**config.mk**
```make
export PLATFORM = asap7
export DESIGN_NAME = dp_sequencer
export DESIGN_NICKNAME = d
export VERILOG_FILES = /design/src/rtl/dp_sequencer.sv
export SDC_FILE = /design/constraint.sdc
export NUM_CORES = 1
export LEC_CHECK = 0
export ABC_AREA = 1
export BUFFER_PORTS_ARGS = -buffer_cell BUFx4_ASAP7_75t_R
export CAP_MARGIN = 20
export CORE_ASPECT_RATIO = 0.9
export CORE_MARGIN = 1
export CORE_UTILIZATION = 54
export CORNER = WC
export DETAILED_ROUTE_END_ITERATION = 6
export PLACE_DENSITY = 0.81
export SLEW_MARGIN = 20
export SYNTH_ARGS = -nofsm -noshare
export SYNTH_HDL_FRONTEND = slang
export SYNTH_SLANG_ARGS = --single-unit
```
**constraint.sdc**
```tcl
# times in ps, capacitances in fF
create_clock -name clk -period 490 [get_ports clk]
set_clock_uncertainty 20 [all_clocks]
set_input_delay 49 -clock clk [delete_from_list [all_inputs] [get_ports clk]]
set_output_delay 49 -clock clk [all_outputs]
set_load 1 [all_outputs]
```
**src/rtl/dp_sequencer.sv**
```systemverilog
// Job sequencer for a 2:4 sparse PE: loads the partial sum, steps activation pairs
// through the two execute phases, then hands the settled psum to a valid/ready result port.
//
// state | meaning
// IDLE  | waiting for start; remaining latched on accept
// LOAD  | PE captures psum_in (load + execute)
// EXEC0 | first half of a pair (a_select=0); execute follows act_valid
// EXEC1 | second half of a pair (a_select=1); pair consumed, remaining--
// DRAIN | PE controls idle so psum settles after the last gated edge
// DONE  | result_valid held until result_ready
module dp_sequencer #(
   parameter int psum_bw = 20,
   parameter int len_bw  = 4
) (
   input  logic               clk,
   input  logic               reset,
   input  logic               start,
   input  logic [len_bw-1:0]  job_len,
   input  logic               abort,
   input  logic               act_valid,
   output logic               act_ready,
   input  logic [psum_bw-1:0] pe_psum,
   output logic               pe_load,
   output logic               pe_execute,
   output logic               pe_a_select,
   output logic               pe_reset,
   output logic               busy,
   output logic               result_valid,
   output logic [psum_bw-1:0] result_data,
   input  logic               result_ready,
   output logic [15:0]        jobs_done
);

   typedef enum logic [2:0] {IDLE, LOAD, EXEC0, EXEC1, DRAIN, DONE} state_t;

   state_t            state;
   state_t            state_nxt;
   logic [len_bw-1:0] remaining;
   logic              exec_q;
   logic              abort_hit;

   assign abort_hit = abort && (state != IDLE);

   always_comb begin
      state_nxt = state;
      case (state)
         IDLE:    if (start) state_nxt = LOAD;
         LOAD:    state_nxt = (remaining == '0) ? DRAIN : EXEC0;
         EXEC0:   if (act_valid) state_nxt = EXEC1;
         EXEC1:   state_nxt = (remaining == len_bw'(1)) ? DRAIN : EXEC0;
         DRAIN:   state_nxt = DONE;
         DONE:    if (result_ready) state_nxt = IDLE;
         default: state_nxt = IDLE;
      endcase
      if (abort_hit) state_nxt = IDLE;
   end

   // Outputs are decoded from the next state so they line up with the state register.
   always_ff @(posedge clk) begin
      if (!reset) begin
         state        <= IDLE;
         remaining    <= '0;
         jobs_done    <= '0;
         result_data  <= '0;
         result_valid <= 1'b0;
         act_ready    <= 1'b0;
         pe_load      <= 1'b0;
         exec_q       <= 1'b0;
         pe_a_select  <= 1'b0;
         busy         <= 1'b0;
         pe_reset     <= 1'b1;
      end else begin
         state        <= state_nxt;
         pe_load      <= (state_nxt == LOAD);
         exec_q       <= (state_nxt == LOAD) || (state_nxt == EXEC1);
         pe_a_select  <= (state_nxt == EXEC1);
         act_ready    <= (state_nxt == EXEC1);
         busy         <= (state_nxt != IDLE);
         result_valid <= (state_nxt == DONE);
         pe_reset     <= abort_hit;
         if (state == IDLE && start)
            remaining <= job_len;
         else if (state == EXEC1 && !abort_hit)
            remaining <= remaining - len_bw'(1);
         if (state == DRAIN && !abort_hit)
            result_data <= pe_psum;
         if (state == DONE && result_ready && !abort_hit)
            jobs_done <= jobs_done + 16'd1;
      end
   end

   // The EXEC0 execute strobe follows act_valid directly so a stalled pair never clocks the PE.
   assign pe_execute = exec_q || ((state == EXEC0) && act_valid);

endmodule

```
# Word level (Yosys, flattened, before mapping)
# Cells that the tools add are included.
# word_totals
ff_bits	49
out_inout_bits	43
wordCells	45
# op_classes
n_addsub	2
n_eq_ne	9
n_mux	9
n_reduce_logical	15
# ops
operator	count
3-bit 2-to-1 mux	6
3-bit case mux with 6 select lines	1
16-bit by 1-bit adder with 16-bit output (second input constant)	1
3-bit by 2-bit equality test with 1-bit output (second input constant)	3
3-bit equality test (second input constant)	3
4-bit 2-to-1 mux	2
1-bit logical AND	7
3-bit by 1-bit equality test with 1-bit output (second input constant)	2
3-bit nonzero test	2
4-bit by 1-bit equality test with 1-bit output (second input constant)	1
4-bit zero test	1
4-bit by 1-bit subtractor with 4-bit output (second input constant)	1
3-bit zero test	1
1-bit logical OR	2
2-bit nonzero test	1
1-bit zero test	1

# Longest topological paths before layout
# Gate-level depths: netlist of run 1.
# logic_depth
ltp_word	6
ltp_mapped	8
depth_no_buf	8

# Least setup slack after synthesis of run 1
# No wires, ideal clock.
# synth_timing
path_kind	register -> register
from	register state[2]
to	register jobs_done[4]
setup_ps	28.4
arrival_time_ps	329.9
path_slack_ps	111.7
path_stages_with_launch	9
n_path_buf	0
synth_period_minus_slack_ps	378.3
path_cell_list	DFFHQNx1 -> INVx2 -> NAND2x2 -> NOR2x1 -> NAND2x2 -> NOR2x2 -> NAND2x1 -> AND2x2 -> OA21x2
# synth_between
elab_chain_cells	4
# synth_lines
element	line_no	source
start, declared	36	state_t state;
start signal, assigned	73	state <= state_nxt;
3-bit nonzero test	42	assign abort_hit = abort && (state != IDLE);
1-bit logical AND	42	
1-bit zero test	87	if (state == DONE && result_ready && !abort_hit)
1-bit logical AND *	87	
end signal, assigned	88	jobs_done <= jobs_done + 16'd1;
end, declared	31	output logic [15:0] jobs_done
# Every way passes the cells marked *; elsewhere a longest branch is shown, timed or not.
# A chain may end at the register's enable or synchronous reset.

# Worst setup path in the final report of run 1
# layout_timing
from	register state[2]
to	register result_data[5]
# layout_between
elab_chain_cells	4
# layout_lines
element	line_no	source
3-bit nonzero test	42	
1-bit logical AND	42	
1-bit zero test	85	if (state == DRAIN && !abort_hit)
1-bit logical AND *	85	
end signal, assigned	86	result_data <= pe_psum;
end, declared	29	output logic [psum_bw-1:0] result_data,
# Marks and branches as above.

==> results_dict.tcl, run 1 <==
set metrics [dict create \
    synthCells 304 \
    stdcell_area_sq_um 43.43 \
    synth_compound_area_share_pct 16.95 \
    io_pins 73 \
    synth_seq_cells 49 \
    worst_setup_path_start_kind "flop" \
    finalSetupViolCount 0 \
    nets 385 \
    synthXorXnorAreaFrac_pct 0.8921 \
    path_class "flop to flop" \
    clkSinkCount 49 \
    dieWidth_um 10.60 \
    hold_viol 0 \
    busiest_layer "M2" \
    worstPathRequired_ps 532 \
    grt_overflow_total 0 \
    postPlaceCellArea_sq_um 42.66 \
    ir_drop_uv 1591 \
    finalCritPeriodShare_pct 89.78 \
    synth-main-ff-cell "DFFHQNx1" \
    status "finished clean" \
    dr.pass1.iters 2 \
    routedWlPerCell_um 1.518 \
    tritoncts "built" \
    fmax_mhz 2273 \
    dieHeight_um 9.741 \
    gp_congestion 0.5145 \
    cts_buffer_depth 2 \
    initial_core_util_pct 55.74 \
    critPathCaptureType "flop" \
    period_needed_ps 439.9 \
    htreeDepth 2 \
    async_flop_share_pct 0 \
    path_clk_slew_ps 64 \
    post_cts_resized 0 \
    worstMarginPinSlew_ps 187.3 \
    vias_per_cell 6.170 \
    ys_top_cells_by_area "DFFHQNx1 (40%), INVx1 (7.5%), BUFx2 (6.7%), OA211x2 (6.5%), OR4x1 (5.7%)" \
    area_delta_synth_final_pct 20.80 \
    dpl.hpwl_um 484 \
    relSlewSlack_pct 41.47 \
    fin_ws_ps 50.06 \
    drive_above_1_share_pct 38.59 \
    hold_class "input port to flop" \
    grt_use_m2_pct 17.03 \
    clock_latency_ps 83 \
    dr_total_vias 2536 \
    grt_max_degree 37 \
    yosys.area.top_type_share_pct 39.74 \
    syn_area_sq_um 35.95 \
    grtUsageTotal_pct 7.666 \
    diodes 0 \
    portBuffers 72 \
    core_sq_um 64.50 \
    cap_violations 0 \
    drt-total-wl_um 624 \
    m4_usage_pct 3.767 \
    setup_tns_ps 0 \
    power.leakage_nw 623.6 \
    dieArea_sq_um 103.3 \
    ant_nets 0 \
    yosys.cell_count.top_type "INVx1" \
    synth_fa_ha_area_share_pct 0 \
    instances_no_fill 411 \
    synth_simple_gate_area_share_pct 27.33 \
    ys_types 27 \
    grt_use_m3_pct 14.01 \
    slew_viol_final 0 \
    cellPowerDensity_nw_per_um2 6208 \
    synth_sequential_area_ratio_pct 39.74 \
    yosysTopAreaCell "DFFHQNx1" \
    grt_pass1_vias 2469 \
    critPathMaxFanout 20 \
    synthesis.nets 334 \
    synth_comb_area_leader "simple AND/OR/NAND/NOR gates" \
    critical_path_arrival_ps 481 \
    rsz0062_at_grt "no" \
    grt_pass1_wl_um 1037 \
    syn_avg_cell_area_sq_um 0.1183 \
    pre_cts_ws_ps 58.97 \
    ys_warn_count 1 \
    post-route-drc-count 0 \
    rows 28 \
    drt-initial-drc-count 26 \
    synth_commonest_cells "INVx1 (62), DFFHQNx1 (49), BUFx2 (33)" \
    cts_root_buffer "BUFx2" \
    cts_made_buffers 5 \
    place_inst 401 \
]
==> registers in the layout, summed over array words and instances, names as in the netlist <==
signal / flops
state: 3
pe_reset: 1
busy: 1
result_data: 20
exec_q: 1
remaining: 4
jobs_done: 16
pe_load: 1
result_valid: 1
pe_a_select: 1
==> cell type report <==
class | instances | area [sq um]
fillers | 384 | 21.07
multi-input cells | 156 | 16.24
flip-flops and latches | 49 | 14.29
repair buffers | 78 | 7.786
inverters | 65 | 2.931
well taps | 56 | 1.633
clock buffers | 7 | 0.5540
==> cells by family after synthesis <==
group / count (synthesis)
and+or+nand+nor: 99
buffers and inverters: 99
AOI/OAI and AO/OA: 55
DFF: 49
xor gates and xnor gates: 2
==> layout by cell type, fill, tap and decap left out, types with 2 or more instances in the layout <==
| master | count |
|---|---|
| OR2x2 | 2 |
| OR4x1 | 20 |
| BUFx2 | 12 |
| BUFx4 | 72 |
| INVx1 | 62 |
| AND2x2 | 8 |
| AND3x1 | 12 |
| NOR2x1 | 22 |
| AO21x1 | 7 |
| NAND3x1 | 5 |
| DFFHQNx1 | 49 |
| NAND2x2 | 3 |
| AOI21x1 | 8 |
| NOR2x2 | 4 |
| AND4x1 | 2 |
| OA211x2 | 20 |
| OAI21x1 | 9 |
| NAND2x1 | 19 |
| OA21x2 | 10 |
==> stage by stage <==
step / hold slack [ps] / utilization [%] / power (mW)
2_1_floorplan: 39.25 / - / 0.2126
3_3_place_gp: 64.70 / 66.14 / 0.2324
3_5_place_dp: 68.14 / 66.14 / 0.2332
4_1_cts: 2.383 / 67.22 / 0.2705
5_1_grt: 0.2599 / 67.34 / 0.2791
6_report: 5.624 / 67.34 / 0.2696
==> metal layers <==
metal	wire length [um]	part of all wire (%)	up-vias
M7	0	0	-
M6	0	0	0
M5	28	4.5	0
M4	61	9.8	42
M3	286	46	142
M2	248	40	1300
M1	-	-	1052
==> worst max-delay path, stage by stage (launching register included) <==
cell	delay [ps]
DFFHQNx1	114
INVx2	32
NAND2x2	36
INVx1	28
AND3x1	115
OA211x2	72
==> what timing repair did <==
item,4_1_cts,5_1_grt
hold buffers,2,1
endpoints found under the setup margin,0,0
setup buffers,0,0
hold endpoints to repair,2,1
==> power by group <==
group / internal [mW] / switching [mW] / leakage, nW / total [mW]
clock network: 0.0127 / 0.0277 / 7.54 / 0.0403
logic: 0.0505 / 0.0525 / 490 / 0.103
registers: 0.117 / 0.00900 / 126 / 0.126
total: 0.180 / 0.0892 / 624 / 0.270
==> path summary, 6_finish.rpt <==
path	from	end	slack, ps	cells after the start
worst max register to register	state[2]	result_data[5]	50	5
worst min register to register	jobs_done[11]	jobs_done[11]	66	1
worst min-delay path	job_len[3]	remaining[3]	6	4
worst max-delay path	state[2]	result_data[5]	50	5
Power figures use the tool's default switching activity.
==> run 2, diff against run 1 <==
CORE_UTILIZATION = 35   (was 54)
CTS_CLUSTER_DIAMETER = 8   (was default)
PLACE_DENSITY = 0.57   (was 0.81)
clock period = 450 ps   (was 490 ps; I/O delays follow)
==> run 2 against run 1 <==
  * Register-to-register slack about the same
  * Via count decreased by 1.2%
  * Critical path depth decreased by 1
  * Total power increased by 14%
  * Highest routed layer unchanged
  * Worst hold slack improved by 1.4 ps
  * Count of clock-buffer cells in the layout unchanged
  * Largest power group unchanged
  * Critical path type is now flop to output port
==> results_dict.tcl, run 2 (synthesized netlist as in run 1, its figures left out) <==
set metrics [dict create \
    status "finished clean" \
    core_sq_um 100.5 \
    finalCritPeriodShare_pct 89.28 \
    hold_viol 0 \
    diodes 0 \
    pre_cts_ws_ps 52.85 \
    dieWidth_um 12.68 \
    cellPowerDensity_nw_per_um2 6917 \
    pwr-share-clk_pct 17.4 \
    vias_per_cell 5.839 \
    power_switching_share_pct 32.76 \
    worst_setup_path_start_kind "flop" \
    nets 388 \
    grt_pass1_wl_um 1110 \
    critical_path_arrival_ps 337 \
    grt_overflow_total 0 \
    worstMarginPinSlew_ps 116.0 \
    r2r_cells 7 \
    whs_path_depth 3 \
    hold_class "input port to flop" \
    path_clk_slew_ps 42 \
    period_needed_ps 401.7 \
    worstPathRequired_ps 385 \
    drt-total-wl_um 676 \
    dr_total_vias 2505 \
    post_cts_resized 0 \
    setup_tns_ps 0 \
    cts_buffer_depth 2 \
    routedWlPerCell_um 1.576 \
    htreeDepth 2 \
    drive_above_1_share_pct 39.28 \
    grt_pass1_vias 2489 \
    path_class "flop to output port" \
    post-route-drc-count 0 \
    seqPwrFrac_pct 44.3 \
    grt_max_degree 37 \
    portBuffers 72 \
    clock_latency_ps 83 \
    ir_drop_uv 1681 \
    dpl.hpwl_um 520.8 \
    cts_made_buffers 5 \
    hold_ws_ps 7.031 \
    clkSinkCount 49 \
    critPathCaptureType "output port" \
    final_cell_mix "BUFx4 (77), INVx1 (62), DFFHQNx1 (49), NOR2x1 (22)" \
    relSlewSlack_pct 63.74 \
    dieHeight_um 11.62 \
    largest_reg_flops 20 \
    largest-register "result_data" \
    finalSetupViolCount 0 \
    instances_no_fill 429 \
    drt-initial-drc-count 36 \
    final_common_cell "BUFx4" \
    cts_root_buffer "BUFx4" \
    power.leakage_nw 634.3 \
    fmax_mhz 2489 \
    reg.largest.list "result_data: 20 flops, jobs_done: 16 flops, remaining: 4 flops" \
    rsz0062_at_grt "no" \
    power.switching_mw 0.1004 \
    fin_ws_ps 48.26 \
    power.internal_mw 0.2054 \
    cap_violations 0 \
    critPathMaxFanout 5 \
    tritoncts "built" \
    gp_congestion 0.5158 \
    comb_power_share_pct 38.4 \
    fill_cells 531 \
    grtUsageTotal_pct 5.703 \
    slew_viol_final 0 \
    io_pins 73 \
    area_delta_synth_final_pct 23.20 \
    initial_core_util_pct 35.76 \
    ant_nets 0 \
    dr.pass1.iters 2 \
    power.total_mw 0.3064 \
    dieArea_sq_um 147.3 \
    place_inst 418 \
    rows 35 \
]
==> run 2: cell count changes in the layout (fill, tap and decap cells not counted) <==
cell / previous run / this run
INVx3: 1 / 2
BUFx2: 12 / 9
BUFx4: 72 / 77
BUFx3: 0 / 1
==> run 2: through the flow <==
| stage | cell area (sq um) | util, % |
|---|---|---|
| final | 44.29 | 44.06 |
| after global routing | 44.29 | 44.06 |
| after CTS | 44.21 | 43.97 |
| after detailed placement | 43.29 | 43.06 |
| after global placement | 43.29 | 43.06 |
| after floorplan | 35.95 | - |
==> run 2: area by class of cell <==
class                      instances  area, sq um  area share, %
tap                               70        2.041          4.608
clock inverter                     1      0.07290         0.1646
clock buffer                       7       0.6998          1.580
timing repair buffer              81        8.019          18.10
multi-input combinational        156        16.24          36.67
inverter                          65        2.931          6.616
sequential                        49        14.29          32.26
==> run 2: final timing paths <==
path | start | endpoint | slack (ps)
worst max-delay path | state[0] | pe_execute | 48
worst max register to register | state[0] | remaining[3] | 49
worst min register to register | jobs_done[11] | jobs_done[11] | 67
worst min-delay path | job_len[0] | remaining[0] | 7
==> run 2: what timing repair did <==
action | CTS | global route
setup buffers | 0 | 1
hold buffers | 2 | 0
endpoints found under the setup margin | 0 | 1
hold endpoints to repair | 2 | 0
==> run 2: power by group through the flow <==
stage                     Clock, mW  Combinational (mW)  Sequential (mW)
after floorplan                   0              0.0908            0.141
after global placement            0               0.115            0.142
after detailed placement          0               0.115            0.142
after CTS                    0.0548               0.116            0.137
after global routing         0.0577               0.125            0.136
final                        0.0532               0.118            0.136
==> run 2: worst max-delay path: stages (launching register included) <==
cell	delay [ps]
DFFHQNx1	114
AND3x1	58
NAND2x1	25
NAND2x1	20
BUFx4	37
==> run 2: per-layer routing <==
| layer | global-route usage [%] | vias to the layer above | wire, um |
|---|---|---|---|
| M6 | 0 | 0 | 0 |
| M7 | 0 | - | 0 |
| M2 | 13.02 | 1276 | 290 |
| M5 | 1.876 | 0 | 30 |
| M1 | - | 1059 | - |
| M3 | 10.24 | 131 | 296 |
| M4 | 2.911 | 39 | 59 |
==> run 3, diff against run 2 <==
ABC_AREA = 0   (was 1)
PLACE_DENSITY = 0.58   (was 0.57)
==> run 3 against run 2 <==
  * Synthesized cell count down 13%
  * Non-clock buffer count is 40 higher
  * Die area fell by 7.1%
  * Largest power group unchanged
==> results_dict.tcl, run 3 <==
set metrics [dict create \
    status "finished clean" \
    path_class "flop to flop" \
    drt-initial-drc-count 54 \
    ir_drop_uv 1595 \
    portBuffers 72 \
    grtUsageTotal_pct 5.641 \
    worstMarginPinSlew_ps 106.6 \
    dieHeight_um 11.20 \
    nets 387 \
    synth_seq_cells 49 \
    io_pins 73 \
    power.leakage_nw 696.0 \
    dr.pass1.iters 2 \
    finalSetupViolCount 0 \
    dpl.hpwl_um 439.2 \
    postCtsSetupRepairBufs 0 \
    ant_nets 0 \
    dieWidth_um 12.22 \
    worst_setup_path_start_kind "flop" \
    cellPowerDensity_nw_per_um2 5348 \
    initial_core_util_pct 36.38 \
    rsz0062_at_grt "no" \
    post-route-drc-count 0 \
    dr_total_vias 2382 \
    reg.largest.list "result_data: 20 flops, jobs_done: 16 flops, remaining: 4 flops" \
    yosys.area.top_type_share_pct 43.42 \
    grt_overflow_total 0 \
    critical_path_arrival_ps 480 \
    largest_reg_flops 20 \
    drive_above_1_share_pct 51.40 \
    stdcell_area_sq_um 44.15 \
    syn_avg_cell_area_sq_um 0.1251 \
    grt_pass1_wl_um 1010 \
    rows 33 \
    ys_types 28 \
    path_clk_slew_ps 68 \
    tritoncts "built" \
    hold_class "input port to flop" \
    ys_top_cells_by_area "DFFHQNx1 (43%), OA211x2 (8.2%), BUFx2 (7.5%), NAND2x1 (6.9%), INVx1 (6.5%)" \
    grt_pass1_vias 2375 \
    diodes 0 \
    area_delta_synth_final_pct 34.16 \
    ys_warn_count 1 \
    final_common_cell "BUFx4" \
    fill_cells 501 \
    critPathMaxFanout 5 \
    worstPathRequired_ps 494 \
    synth-main-ff-cell "DFFHQNx1" \
    vias_per_cell 5.618 \
    dieArea_sq_um 136.8 \
    period_needed_ps 435.9 \
    cts_buffer_depth 2 \
    clkSinkCount 49 \
    cts_made_buffers 5 \
    core_sq_um 90.45 \
    syn_area_sq_um 32.91 \
    postPlaceCellArea_sq_um 40.74 \
    synth_sequential_area_ratio_pct 43.42 \
    finalCritPeriodShare_pct 96.88 \
    critPathCaptureType "flop" \
    pre_cts_ws_ps 18.28 \
    synth_commonest_cells "DFFHQNx1 (49), INVx1 (49), BUFx2 (34)" \
    yosysTopAreaCell "DFFHQNx1" \
    async_flop_share_pct 0 \
    drt-total-wl_um 608 \
    fin_ws_ps 14.05 \
    slew_viol_final 0 \
    htreeDepth 2 \
    gp_congestion 0.5391 \
    fmax_mhz 2294 \
    clock_latency_ps 84 \
    synthCells 263 \
    synthesis.nets 293 \
    setup_tns_ps 0 \
    grt_max_degree 41 \
    largest-register "result_data" \
    routedWlPerCell_um 1.434 \
    hold_viol 0 \
    relSlewSlack_pct 66.68 \
    cts_root_buffer "BUFx2" \
    power.total_mw 0.2361 \
    final_cell_mix "BUFx4 (72), BUFx2 (51), INVx1 (49), DFFHQNx1 (49), NAND2x1 (26)" \
    cap_violations 0 \
]
==> run 3: cell count changes in the layout (fill, tap and decap cells not counted), sizes merged, moves of 5 or more <==
| cell | previous run | this run |
|---|---|---|
| BUF | 88 | 129 |
| NOR2 | 26 | 2 |
| INV | 66 | 50 |
| OR4 | 20 | 6 |
| XNOR2 | 1 | 11 |
| OA21 | 10 | 1 |
| OR3 | 1 | 9 |
| AO21 | 7 | 2 |
| AOI21 | 8 | 3 |
| NAND3 | 5 | 0 |
| OAI21 | 9 | 4 |
| OR5 | 0 | 5 |
==> run 3: path summary, 6_finish.rpt <==
kind / from / depth (start not counted) / to / slack, ps
hold / removal: reset / 2 / jobs_done[7] / 8
setup reg to reg: state[1] / 6 / jobs_done[3] / 14
setup / recovery: state[1] / 6 / jobs_done[3] / 14
hold reg to reg: jobs_done[13] / 2 / jobs_done[13] / 86
==> run 3: layout make-up <==
class | instances | area, sq um | share of cell area [%]
Clock buffer | 8 | 0.8019 | 1.816
Inverter | 50 | 2.231 | 5.053
Multi-Input combinational cell | 130 | 13.88 | 31.44
Sequential cell | 49 | 14.29 | 32.36
Tap cell | 66 | 1.925 | 4.359
Timing Repair Buffer | 121 | 11.02 | 24.97
==> run 3: logic make-up after synthesis <==
| kind of cell | synth area share, % |
|---|---|
| buffers and inverters | 14.75 |
| and+or+nand+nor | 22.64 |
| DFF | 43.42 |
| AOI/OAI and AO/OA | 13.60 |
| xor gates and xnor gates | 5.583 |
==> run 3: per-layer routing <==
| metal | part of all wire, % | routed length, um | vias to the layer above | global-route usage, % |
|---|---|---|---|---|
| M1 | - | - | 1008 | - |
| M2 | 40 | 246 | 1221 | 11.78 |
| M3 | 46 | 278 | 103 | 10.80 |
| M4 | 7.9 | 48 | 50 | 2.480 |
| M5 | 5.8 | 35 | 0 | 2.643 |
| M6 | 0 | 0 | 0 | 0 |
| M7 | 0 | 0 | - | 0 |
==> run 3: repair_timing <==
item / in CTS / in global routing
hold endpoints to repair: 25 / 1
gates resized for setup: 0 / 1
hold buffers: 33 / 1
endpoints found under the setup margin: 0 / 3
==> run 3: worst max-delay path, stage by stage, from the launching register on <==
cell      delay, ps
DFFHQNx1        109
INVx4            18
OR5x2            99
BUFx3            42
OR4x2            76
XNOR2x1          19
AND2x2           31
==> run 3: metrics by stage <==
stage               std cells  utilization, %  hold slack (ps)
finish                    424           48.81            7.772
global route              424           48.81            3.966
CTS                       422           48.58           0.7667
detailed placement        381           45.04            77.10
global placement          381           45.04            76.90
floorplan                 263               -            38.67
==> run 3: report_power, final <==
part | leakage, nW | internal [mW] | switching [mW]
Combinational | 557 | 0.0362 | 0.0237
Sequential | 126 | 0.116 | 0.00525
Clock | 12.7 | 0.0226 | 0.0317
